`src/rtl/ram_arbiter_pkg.sv`:
```
// ram_arbiter_pkg: shared widths, sequencer state and round-robin pointer encodings.
package ram_arbiter_pkg;
  localparam int AW_DEF = 4;
  localparam int DW_DEF = 4;
  typedef enum logic {ST_INIT = 1'b0, ST_RUN = 1'b1} state_t;
  localparam logic PTR_A = 1'b0;
  localparam logic PTR_B = 1'b1;
endpackage

```
`src/rtl/ram_arbiter_rr_arb2.sv`:
```
// rr_arb2: two-way round-robin arbiter; ptr names the side that wins a tie.
module rr_arb2
  import ram_arbiter_pkg::*;
(
  input  logic [1:0] req_i,
  input  logic       ptr_i,
  output logic [1:0] gnt_o,
  output logic       next_ptr_o
);
  always_comb begin
    gnt_o[0] = req_i[0] & (~req_i[1] | (ptr_i == PTR_A));
    gnt_o[1] = req_i[1] & (~req_i[0] | (ptr_i == PTR_B));
    next_ptr_o = gnt_o[0] ? PTR_B : gnt_o[1] ? PTR_A : ptr_i;
  end
endmodule

```
`src/rtl/ram_arbiter.sv`:
```
// ram_arbiter: clears the shared RAM after reset, then grants A/B one access per cycle round-robin.
module ram_arbiter
  import ram_arbiter_pkg::*;
#(
  parameter int AW = AW_DEF,
  parameter int DW = DW_DEF,
  parameter logic [DW-1:0] INIT_VAL = '0
) (
  input  logic          clk,
  input  logic          rst_n,
  input  logic          a_req,
  input  logic          a_we,
  input  logic [AW-1:0] a_addr,
  input  logic [DW-1:0] a_wdata,
  output logic          a_gnt,
  output logic          a_rvalid,
  output logic [DW-1:0] a_rdata,
  input  logic          b_req,
  input  logic          b_we,
  input  logic [AW-1:0] b_addr,
  input  logic [DW-1:0] b_wdata,
  output logic          b_gnt,
  output logic          b_rvalid,
  output logic [DW-1:0] b_rdata,
  output logic          ram_en,
  output logic [AW-1:0] ram_ab,
  output logic [DW-1:0] ram_dbi,
  input  logic [DW-1:0] ram_dbo,
  output logic          init_done
);
  state_t        state_q, state_d;
  logic [AW-1:0] cnt_q, ab_q;
  logic          ptr_q, ptr_d;
  logic [1:0]    gnt;
  logic          a_rvalid_q, b_rvalid_q, init_done_q;
  logic [DW-1:0] a_rdata_q, b_rdata_q;
  logic          run;

  assign run = (state_q == ST_RUN);

  rr_arb2 u_arb (
    .req_i      ({b_req & run, a_req & run}),
    .ptr_i      (ptr_q),
    .gnt_o      (gnt),
    .next_ptr_o (ptr_d)
  );

  always_ff @(posedge clk or negedge rst_n)
    if (!rst_n) state_q <= ST_INIT;
    else        state_q <= state_d;

  always_comb
    state_d = (state_q == ST_INIT && &cnt_q) ? ST_RUN : state_q;

  // ram_en is gated by rst_n so an asserted reset aborts any write in flight
  always_comb begin
    a_gnt     = gnt[0];
    b_gnt     = gnt[1];
    ram_ab    = !run ? cnt_q : gnt[0] ? a_addr : gnt[1] ? b_addr : ab_q;
    ram_dbi   = !run ? INIT_VAL : gnt[1] ? b_wdata : a_wdata;
    ram_en    = rst_n & (!run | (gnt[0] & a_we) | (gnt[1] & b_we));
    a_rvalid  = a_rvalid_q;
    b_rvalid  = b_rvalid_q;
    a_rdata   = a_rdata_q;
    b_rdata   = b_rdata_q;
    init_done = init_done_q;
  end

  always_ff @(posedge clk or negedge rst_n)
    if (!rst_n) begin
      cnt_q       <= '0;
      ab_q        <= '0;
      ptr_q       <= PTR_A;
      a_rvalid_q  <= 1'b0;
      b_rvalid_q  <= 1'b0;
      a_rdata_q   <= '0;
      b_rdata_q   <= '0;
      init_done_q <= 1'b0;
    end else begin
      cnt_q       <= run ? cnt_q : cnt_q + 1'b1;
      ab_q        <= ram_ab;
      ptr_q       <= ptr_d;
      a_rvalid_q  <= gnt[0] & ~a_we;
      b_rvalid_q  <= gnt[1] & ~b_we;
      init_done_q <= (state_d == ST_RUN);
      if (gnt[0] & ~a_we) a_rdata_q <= ram_dbo;
      if (gnt[1] & ~b_we) b_rdata_q <= ram_dbo;
    end
endmodule

```
`config.mk`:
```
export PLATFORM = asap7
export DESIGN_NAME = ram_arbiter
export DESIGN_NICKNAME = d
export VERILOG_FILES = /design/src/rtl/ram_arbiter_pkg.sv /design/src/rtl/ram_arbiter_rr_arb2.sv /design/src/rtl/ram_arbiter.sv
export SDC_FILE = /design/constraint.sdc
export NUM_CORES = 1
export LEC_CHECK = 0
export BUFFER_PORTS_ARGS = -buffer_cell BUFx4_ASAP7_75t_R
export CAP_MARGIN = 10
export CORE_ASPECT_RATIO = 2
export CORE_MARGIN = 1
export CORE_UTILIZATION = 44
export CORNER = BC
export CTS_CLUSTER_DIAMETER = 5
export DETAILED_ROUTE_END_ITERATION = 16
export PLACE_DENSITY = 0.77
export SYNTH_ARGS = -nofsm -noshare
export SYNTH_HDL_FRONTEND = slang
export SYNTH_SLANG_ARGS = --single-unit
```
`constraint.sdc`:
```
# times in ps, capacitances in fF
create_clock -name clk -period 160 [get_ports clk]
set_input_delay 8 -clock clk [delete_from_list [all_inputs] [get_ports clk]]
set_output_delay 8 -clock clk [all_outputs]
set_load 5 [all_outputs]
```
==> impl_metrics.csv, run 1 <==
group,metric,value,unit
finish,stdcell_count,263,
cts,clock_latency,34,ps
grt,grt_pass1_wl,556,microns
synth,syn_area,14.9,sq um
setup_path,crit_chain,"AND2x4, OR3x1, BUFx3, INVx8, AO222x2, OA21x2, BUFx6f",
timing,fin_crit_sh,131,%
routing,drtPass1Iterations,2,
finish,n_antenna_cell,0,
floorplanning,die_w,6.11,microns
floorplanning,start_util,45.3,%
floorplanning,core,32.8,sq um
synth,yosys.area.top_type,"DFFASRHQNx1",
timing,grt_setup_unrepaired,"yes",
grt,track_usage,7.16,%
setup_path,end_kind,"output pin",
setup_path,worstReg2RegStart,"init_done",
setup_path,startpoint,"ptr_q",
cts,cts-root-buf,"BUFx2",
synth,synthCells,101,
timing,slew_headroom,79.2,%
setup_path,reg2reg_to,"cnt_q[3]",
routing,topRoutingLayerUsed,"M5",
routing,wl_m4,45,microns
setup_path,criticalPathCategory,"flop to output pin",
hold_path,hold_class,"primary input to flop",
cts,cts_sinks,20,
setup_path,r2r_cells,6,
synth,ys_async_sr_fraction,100,%
floorplanning,die_y,10.2,microns
finish,syn_to_final_growth,75.6,%
timing,hold_slack,1.67,ps
cts,htreeDepth,1,
finish,final_util,79.6,%
setup_path,crit_slowest_cell,"DFFASRHQNx1",
synth,ys_top_cells_by_area,"DFFASRHQNx1, AO21x1, OA21x2, INVx1, OR3x1",
setup_path,critPathCapture,"ram_ab[0]",
cts,clk_pin_slew,25,ps
routing,dr.first_iter.drc_count,17,
floorplanning,pin_count,48,
routing,vias_per_cell,4.93,
pwr,ir_worst_vdd,6780,uV
finish,drive_above_1_share,57.6,%
floorplanning,fp.dieArea,62.4,sq um
timing,drv_slew,0,
routing,final_antenna_net_count,0,
place,placed_cells,244,
pwr,power.leakage,0.0158,uW
setup_path,path_depth,7,
timing,tns,-471,ps
timing,period_needed,210,ps
synth,yosysTopAreaCellShare,51.0,%
synth,synth_top_flop_cell,"DFFASRHQNx1",
routing,wl_m2,125,microns
grt,grt_max_degree,21,
outcome,failed_checks,"negative setup slack",
timing,final.setup.worst_slack,-50.0,ps
synth,synth.distinct_cells,26,
routing,dr_total_vias,1297,
run,maxCapViolCount,0,
setup_path,critPathRequiredTime,152,ps
synth,synth_warnings,1,
pwr,p_per_area,20100,nW/um^2
setup_path,ff2ff_setup_slack,-6,ps
setup_path,cp.arrival,202,ps
routing,wl_per_cell,1.37,microns
place,dpl.hpwl,279,microns
setup_path,cp_num_buf_inv,3,
cts,cts_buffer_depth,2,
routing,dr_wl_m3,173,microns
routing,wl,360,microns
timing,fmax,4760,MHz
finish,fillers,172,
grt,grt_overflow_total,0,
place,place_ws,-16.1,ps
setup_path,critPathMaxStageDelay,51,ps
synth,ys_ff_latch,20,
cts,cts_buffers,3,
cts,tritoncts,"done",
grt,grt_pass1_vias,1260,
setup_path,worstPathMaxFanout,3,
synth,avgSynthCellArea,0.147,sq um
timing,finalHoldViolCount,0,
finish,fin_nets,230,
floorplanning,rows,30,
timing,worst_slew_pin_slew,66.6,ps
timing,setup_viol,13,
place,io_buffers,47,
setup_path,cp_top_family,"flip-flops",
outcome,status,"finished with violations",
place,place_congestion,0.515,
setup_path,crit_path_start_kind,"flop",
synth,synth.yosys.seq_area_share,51.0,%
timing,finClkSkew,2.71,ps
routing,drc,0,
## sequential cells by signal (all words and copies together) (netlist names)
name,cells
a_rdata,4
a_rvalid,1
ab_q,4
b_rdata,4
b_rvalid,1
cnt_q,4
init_done,1
ptr_q,1
## cells by family after synthesis
family | count (synthesis) | synth area share (%)
AND/OR/NAND/NOR | 26 | 16.0
XOR/XNOR | 3 | 3.24
flip-flops | 20 | 51.0
buffers and inverters | 23 | 8.92
AO/OA/AOI/OAI | 28 | 20.6
other | 1 | 0.294
## power by group
group / internal (uW) / switching, uW
registers: 172 / 7.75
clock network: 53.6 / 58.0
logic: 126 / 109
total: 351 / 175
## metrics by stage
stage | total power, uW | instance area [sq um]
2_1_floorplan | 308 | 15.7
3_3_place_gp | 396 | 23.8
3_5_place_dp | 398 | 23.8
4_1_cts | 525 | 25.7
5_1_grt | 540 | 26.1
6_report | 526 | 26.1
## synthesized netlist by cell type, drive strengths merged (2+ instances only)
library cell  count
DFFASRHQN        20
OA21              9
AO21             11
BUF               3
NAND2             4
AND2              6
INV              20
AO32              2
OAI22             2
OR3               6
OR4               2
AND3              4
OR2               3
XNOR2             3
## per-layer routing
layer	vias to the layer above	global-route usage, %
M1	515	-
M2	680	14.3
M3	87	14.7
M4	15	3.11
M5	0	2.87
M6	0	0
M7	-	0
## cell type report
cell class | count | area, sq um | share of cell area, %
Tap cell | 60 | 1.75 | 6.70
Tie cell | 20 | 0.875 | 3.35
Inverter | 20 | 1.08 | 4.13
Clock buffer | 4 | 0.394 | 1.51
Sequential cell | 20 | 7.58 | 29.0
Timing Repair Buffer | 82 | 8.49 | 32.5
Multi-Input combinational cell | 57 | 5.95 | 22.8
## cell usage in the layout (no fill, tap or decap), types with 2 or more instances in the layout
cell type     n
AND2x2        5
TIEHIx1      20
INVx2         2
OAI22x1       2
BUFx2        16
OA21x2        9
NAND2x1       4
DFFASRHQNx1  20
OR3x1         6
XNOR2x2       3
BUFx4        35
OR2x2         3
BUFx3        17
BUFx6f       17
AND3x1        4
AO21x1       11
INVx1        15
## how the worst min path moves through the flow
| stage | endpoint | from | slack, ps | depth (start not counted) |
|---|---|---|---|---|
| 2_1_floorplan | a_rdata[0] | rst_n | -9 | 0 |
| 3_3_place_gp | b_rvalid | rst_n | 17 | 1 |
| 3_5_place_dp | b_rdata[2] | rst_n | 17 | 1 |
| 4_1_cts | a_rvalid | a_we | 1 | 3 |
| 5_1_grt | b_rdata[1] | ram_dbo[1] | 0.6 | 3 |
| 6_report | b_rdata[1] | ram_dbo[1] | 2 | 3 |
## worst min-delay path: cells and delay by family
family | cells | cell delay [ps]
compound gates | 1 | 14
buf+inv | 2 | 28
## what timing repair did
item,CTS,global route
pin swaps,11,11
hold buffers,10,3
resized for setup,32,2
setup buffers,2,1
endpoints found under the hold margin,27,3
setup endpoints to repair,15,17
Power figures use the tool's default switching activity.
==> inputs of run 2 (changes only) <==
--- a/config.mk
+++ b/config.mk
@@ -15,2 +15,3 @@
 export DETAILED_ROUTE_END_ITERATION = 16
+export HOLD_SLACK_MARGIN = 5.0
 export PLACE_DENSITY = 0.77
==> constraint.sdc (replaced) <==
# times in ps, capacitances in fF
create_clock -name clk -period 160 [get_ports clk]
set_input_delay 32 -clock clk [delete_from_list [all_inputs] [get_ports clk]]
set_output_delay 32 -clock clk [all_outputs]
set_load 5 [all_outputs]
==> run 2 against run 1 <==
Compared with the run above: the run still ends with negative setup slack unresolved; critical path depth did not move; clock skew up 0.83 ps; critical endpoint unchanged; design area shrank 2.6%; worst hold slack improved by 7.9 ps.
==> impl_metrics.csv, run 2 (synthesis gave the netlist of run 1 again) <==
group,metric,value,unit
cts,tritoncts,"done",
hold_path,hold_class,"primary input to flop",
setup_path,worstPathMaxFanout,3,
outcome,status,"finished with violations",
pwr,power.leakage,0.0154,uW
routing,topRoutingLayerUsed,"M5",
timing,grt_setup_unrepaired,"yes",
setup_path,crit_slowest_cell,"DFFASRHQNx1",
floorplanning,pin_count,48,
timing,period_needed,237,ps
finish,drive_above_1_share,57.6,%
cts,cts_buffers,3,
timing,fmax,4220,MHz
floorplanning,rows,30,
place,place_area,23.7,sq um
timing,drv_slew,0,
finish,n_antenna_cell,0,
setup_path,criticalPathCategory,"flop to output pin",
routing,drc,0,
setup_path,critPathMaxStageDelay,49,ps
place,placed_cells,241,
timing,setup_viol,17,
cts,htreeDepth,1,
timing,fin_crit_sh,148,%
routing,final_antenna_net_count,0,
timing,slew_headroom,85.3,%
cts,cts_buffer_depth,2,
routing,drtPass1Iterations,2,
cts,cts_sinks,20,
routing,dr_wl_m3,167,microns
timing,finClkSkew,3.53,ps
routing,wl_m2,129,microns
floorplanning,die_y,10.2,microns
routing,dr_total_vias,1218,
finish,fillers,174,
cts,clock_latency,36,ps
place,io_buffers,47,
finish,post-route-cell-area,25.4,sq um
grt,track_usage,6.98,%
routing,wl_per_cell,1.39,microns
finish,syn_to_final_growth,71.1,%
finish,fin_nets,218,
setup_path,cp.arrival,205,ps
timing,worst_slew_pin_slew,46.9,ps
place,place_congestion,0.544,
pwr,p_per_area,19800,nW/um^2
timing,final.setup.worst_slack,-76.8,ps
timing,finalHoldViolCount,0,
floorplanning,start_util,45.3,%
finish,final_common_cell,"BUFx4",
grt,grt_overflow_total,0,
floorplanning,die_w,6.11,microns
cts,clk_pin_slew,28,ps
outcome,failed_checks,"negative setup slack",
setup_path,crit_chain,"BUFx3, INVx2, AO211x2, INVx3, AO222x2, OA21x2, BUFx6f",
grt,grt_pass1_wl,532,microns
routing,vias_per_cell,4.85,
grt,grt_max_degree,21,
floorplanning,core,32.8,sq um
run,maxCapViolCount,0,
routing,wl,349,microns
grt,grt_pass1_vias,1161,
floorplanning,fp.dieArea,62.4,sq um
pwr,fin_total_pwr,503,uW
finish,stdcell_count,251,
finish,final_cell_mix,"BUFx4, DFFASRHQNx1, TIEHIx1",
place,dpl.hpwl,275,microns
cts,ctsHoldBuffers,0,
setup_path,crit_path_start_kind,"flop",
routing,wl_m4,40,microns
setup_path,critPathRequiredTime,128,ps
pwr,ir_worst_vdd,7010,uV
setup_path,ff2ff_setup_slack,-5,ps
cts,cts-root-buf,"BUFx2",
setup_path,end_kind,"output pin",
routing,dr.first_iter.drc_count,11,
-- run 2: cell count changes in the layout (fill, tap and decap cells not counted), sizes merged --
cell  change
BUF      -13
INV       +1
-- run 2: report_power, final --
part           leakage [uW]  switching [uW]  internal (uW)
registers           0.00229            7.44            172
clock network      0.000179            62.0           29.1
logic                0.0129             108            125
-- run 2: layer usage --
metal / vias to the layer above / global-route usage (%)
M3: 77 / 13.6
M6: 0 / 0
M2: 634 / 14.8
M7: - / 0
M4: 16 / 3.54
M1: 491 / -
M5: 0 / 2.26
-- run 2: worst paths after layout --
| path | startpoint | end | cells after the start |
|---|---|---|---|
| max in group asynchronous | rst_n | ab_q[1] | 2 |
| max reg2reg | ptr_q | ab_q[2] | 6 |
| min reg2reg | cnt_q[3] | init_done | 2 |
| max | ptr_q | ram_ab[0] | 7 |
| min in group asynchronous | rst_n | b_rdata[2] | 2 |
| min | a_we | a_rvalid | 2 |
-- run 2: metrics by stage --
stage               setup TNS [ps]  hold slack [ps]  setup WS (ps)  utilization (%)
CTS                           -736             12.3          -76.3             76.4
finish                        -762             9.52          -76.8             77.6
global placement              -375             47.7          -41.1             72.3
detailed placement            -381             47.7          -42.5             72.3
floorplan                     -140             15.1          -23.9                -
global route                  -832             8.99          -80.5             77.6
-- run 2: layout make-up --
class	count	area, sq um	area share, %
clock buffers	3	0.219	0.860
clock inverters	1	0.0729	0.287
inverters	20	1.08	4.24
multi-input cells	57	6.07	23.8
flip-flops and latches	20	7.58	29.8
well taps	60	1.75	6.88
tie cells	20	0.875	3.44
repair buffers	70	7.80	30.7
-- run 2: timing repair --
action / 4_1_cts / 5_1_grt
pin swaps: 10 / 7
setup buffers: 6 / 2
resized for setup: 29 / 7
setup endpoints to repair: 17 / 26
-- run 2: critical path: cells and delay by family (launching register included) --
kind	cells	cell delay (ps)
compound gates	3	74
flops	1	49
buf+inv	4	45
==> inputs of run 3 (changes only) <==
CORE_ASPECT_RATIO = not set   (was 2)
CORE_UTILIZATION = 48   (was 44)
PLACE_DENSITY = 0.79   (was 0.77)
clock period = 257 ps   (was 160 ps; I/O delays follow)
==> run 3 against run 2 <==
Compared with the run above: the run now ends clean; design area fell by 9.7%; die area fell by 8.3%; sequential share of layout area rose by 3.2 points; core utilization fell by 0.35 points; global-route usage rose by 0.32 points; clock skew fell by 0.90 ps; total power fell by 40%; worst setup slack improved by 77 ps; worst hold slack improved by 11 ps; clock power fell by 47%; non-clock buffer count fell by 14; critical path type unchanged; largest cell class is now registers; largest power group unchanged.
==> impl_metrics.csv, run 3 (synthesis gave the netlist of run 1 again) <==
group,metric,value,unit
timing,fin_crit_sh,99.9,%
pwr,p_per_area,13100,nW/um^2
setup_path,cp_num_buf_inv,4,
finish,drive_above_1_share,49.4,%
grt,grt_pass1_vias,1195,
routing,dr.first_iter.drc_count,22,
cts,cts_buffers,3,
cts,cts_buffer_depth,2,
setup_path,critPathMaxStageDelay,49,ps
finish,final_common_cell,"BUFx4",
setup_path,crit_slowest_cell,"DFFASRHQNx1",
place,placed_cells,206,
routing,wl_per_cell,1.60,microns
cts,clk_pin_slew,23,ps
cts,cts-root-buf,"BUFx2",
timing,period_needed,257,ps
finish,post-route-cell-area,23.0,sq um
setup_path,criticalPathCategory,"flop to output pin",
finish,final_cell_mix,"BUFx4, DFFASRHQNx1, TIEHIx1",
floorplanning,pin_count,48,
floorplanning,fp.dieArea,57.2,sq um
setup_path,crit_chain,"BUFx6f, OR3x1, BUFx6f, BUFx6f, AND3x1, AO21x1, BUFx6f",
routing,wl,345,microns
finish,multi_input_area,5.92,sq um
place,dpl.hpwl,273,microns
setup_path,path_depth,7,
setup_path,r2r_cells,5,
floorplanning,die_y,7.57,microns
routing,wl_m4,30,microns
setup_path,cp_common_cell,"BUFx6f",
setup_path,crit_path_start_kind,"flop",
routing,final_antenna_net_count,0,
cts,clock_latency,33,ps
routing,dr_wl_m3,171,microns
routing,drtPass1Iterations,3,
setup_path,end_kind,"output pin",
timing,fmax,3890,MHz
routing,vias_per_cell,5.60,
cts,htreeDepth,1,
place,place_area,21.6,sq um
setup_path,cp.arrival,205,ps
hold_path,hold_class,"primary input to asynchronous set/reset pin",
timing,drv_slew,0,
finish,fillers,158,
pwr,ir_worst_vdd,6260,uV
routing,dr_total_vias,1209,
timing,worst_slew_pin_slew,63.4,ps
cts,tritoncts,"done",
place,place_congestion,0.492,
outcome,status,"completed",
grt,grt_max_degree,22,
timing,finClkSkew,2.63,ps
floorplanning,core,29.7,sq um
finish,regArea,7.58,sq um
finish,fin_nets,204,
floorplanning,rows,20,
place,io_buffers,47,
routing,wl_m2,111,microns
timing,finalHoldViolCount,0,
floorplanning,die_w,7.57,microns
timing,slew_headroom,80.2,%
grt,grt_overflow_total,0,
finish,n_antenna_cell,0,
grt,grt_pass1_wl,536,microns
setup_path,cp_top_family,"buffers and inverters",
pwr,power.leakage,0.0126,uW
finish,stdcell_count,216,
timing,grt_setup_unrepaired,"yes",
timing,setup_viol,0,
finish,final_util,77.2,%
cts,cts_sinks,20,
floorplanning,start_util,50.0,%
run,maxCapViolCount,0,
finish,syn_to_final_growth,54.4,%
timing,hold_slack,20.1,ps
setup_path,critPathRequiredTime,206,ps
routing,drc,0,
grt,track_usage,7.30,%
setup_path,worstPathMaxFanout,8,
## run 3: changes by cell type in the layout (fill, tap and decap cells not counted), moves of 2 or more
cell,previous run,this run
BUFx6f,19,12
BUFx3,14,5
AO32x1,0,2
AO32x2,2,0
INVx3,2,0
BUFx4,35,38
AO21x1,7,11
AO21x2,4,0
## run 3: metrics by stage
stage	total power, uW	worst slack [ps]	TNS [ps]
2_1_floorplan	191	49.6	0
3_3_place_gp	241	15.6	0
3_5_place_dp	242	13.4	0
4_1_cts	294	0.710	0
5_1_grt	309	-4.58	-16.7
6_report	300	0.137	0
## run 3: layout make-up
class / instances / share of cell area, %
flip-flops and latches: 20 / 33.0
repair buffers: 56 / 26.9
multi-input cells: 57 / 25.8
well taps: 40 / 5.08
inverters: 20 / 4.44
tie cells: 20 / 3.81
clock buffers: 3 / 0.952
## run 3: per-layer routing
| metal | part of all wire, % | vias to the layer above | global-route usage (%) |
|---|---|---|---|
| M3 | 50 | 87 | 15.4 |
| M1 | - | 462 | - |
| M6 | 0 | 0 | 0 |
| M2 | 32 | 617 | 14.3 |
| M7 | 0 | - | 0 |
| M4 | 8.7 | 43 | 2.35 |
| M5 | 9.0 | 0 | 3.71 |
## run 3: repair_timing
| item | 4_1_cts | 5_1_grt |
|---|---|---|
| pin swaps | 1 | 9 |
| setup endpoints to repair | 8 | 9 |
| hold buffers | 0 | 0 |
| gates resized for setup | 8 | 11 |
| setup buffers | 4 | 3 |
## run 3: where the power goes
group	switching (uW)	internal, uW	leakage, uW
registers	4.61	107	0.00229
clock network	32.5	16.0	0.000130
logic	66.9	73.0	0.0102
## run 3: worst register-to-register path: stages, from the launching register on
cell and delay [ps]:
DFFASRHQNx1 49, BUFx3 20, INVx1 28, OR3x1 32, OR2x2 20, XNOR2x2 20
## run 3: worst paths after layout
path / slack (ps) / to / start
hold reg to reg: 48 / init_done / cnt_q[2]
min in group clk: 35 / b_rdata[2] / ram_dbo[2]
max in group asynchronous: 223 / a_rvalid / rst_n
setup reg to reg: 78 / cnt_q[3] / init_done
hold / removal: 20 / a_rdata[3] / rst_n
setup / recovery: 0.1 / ram_dbi[3] / init_done
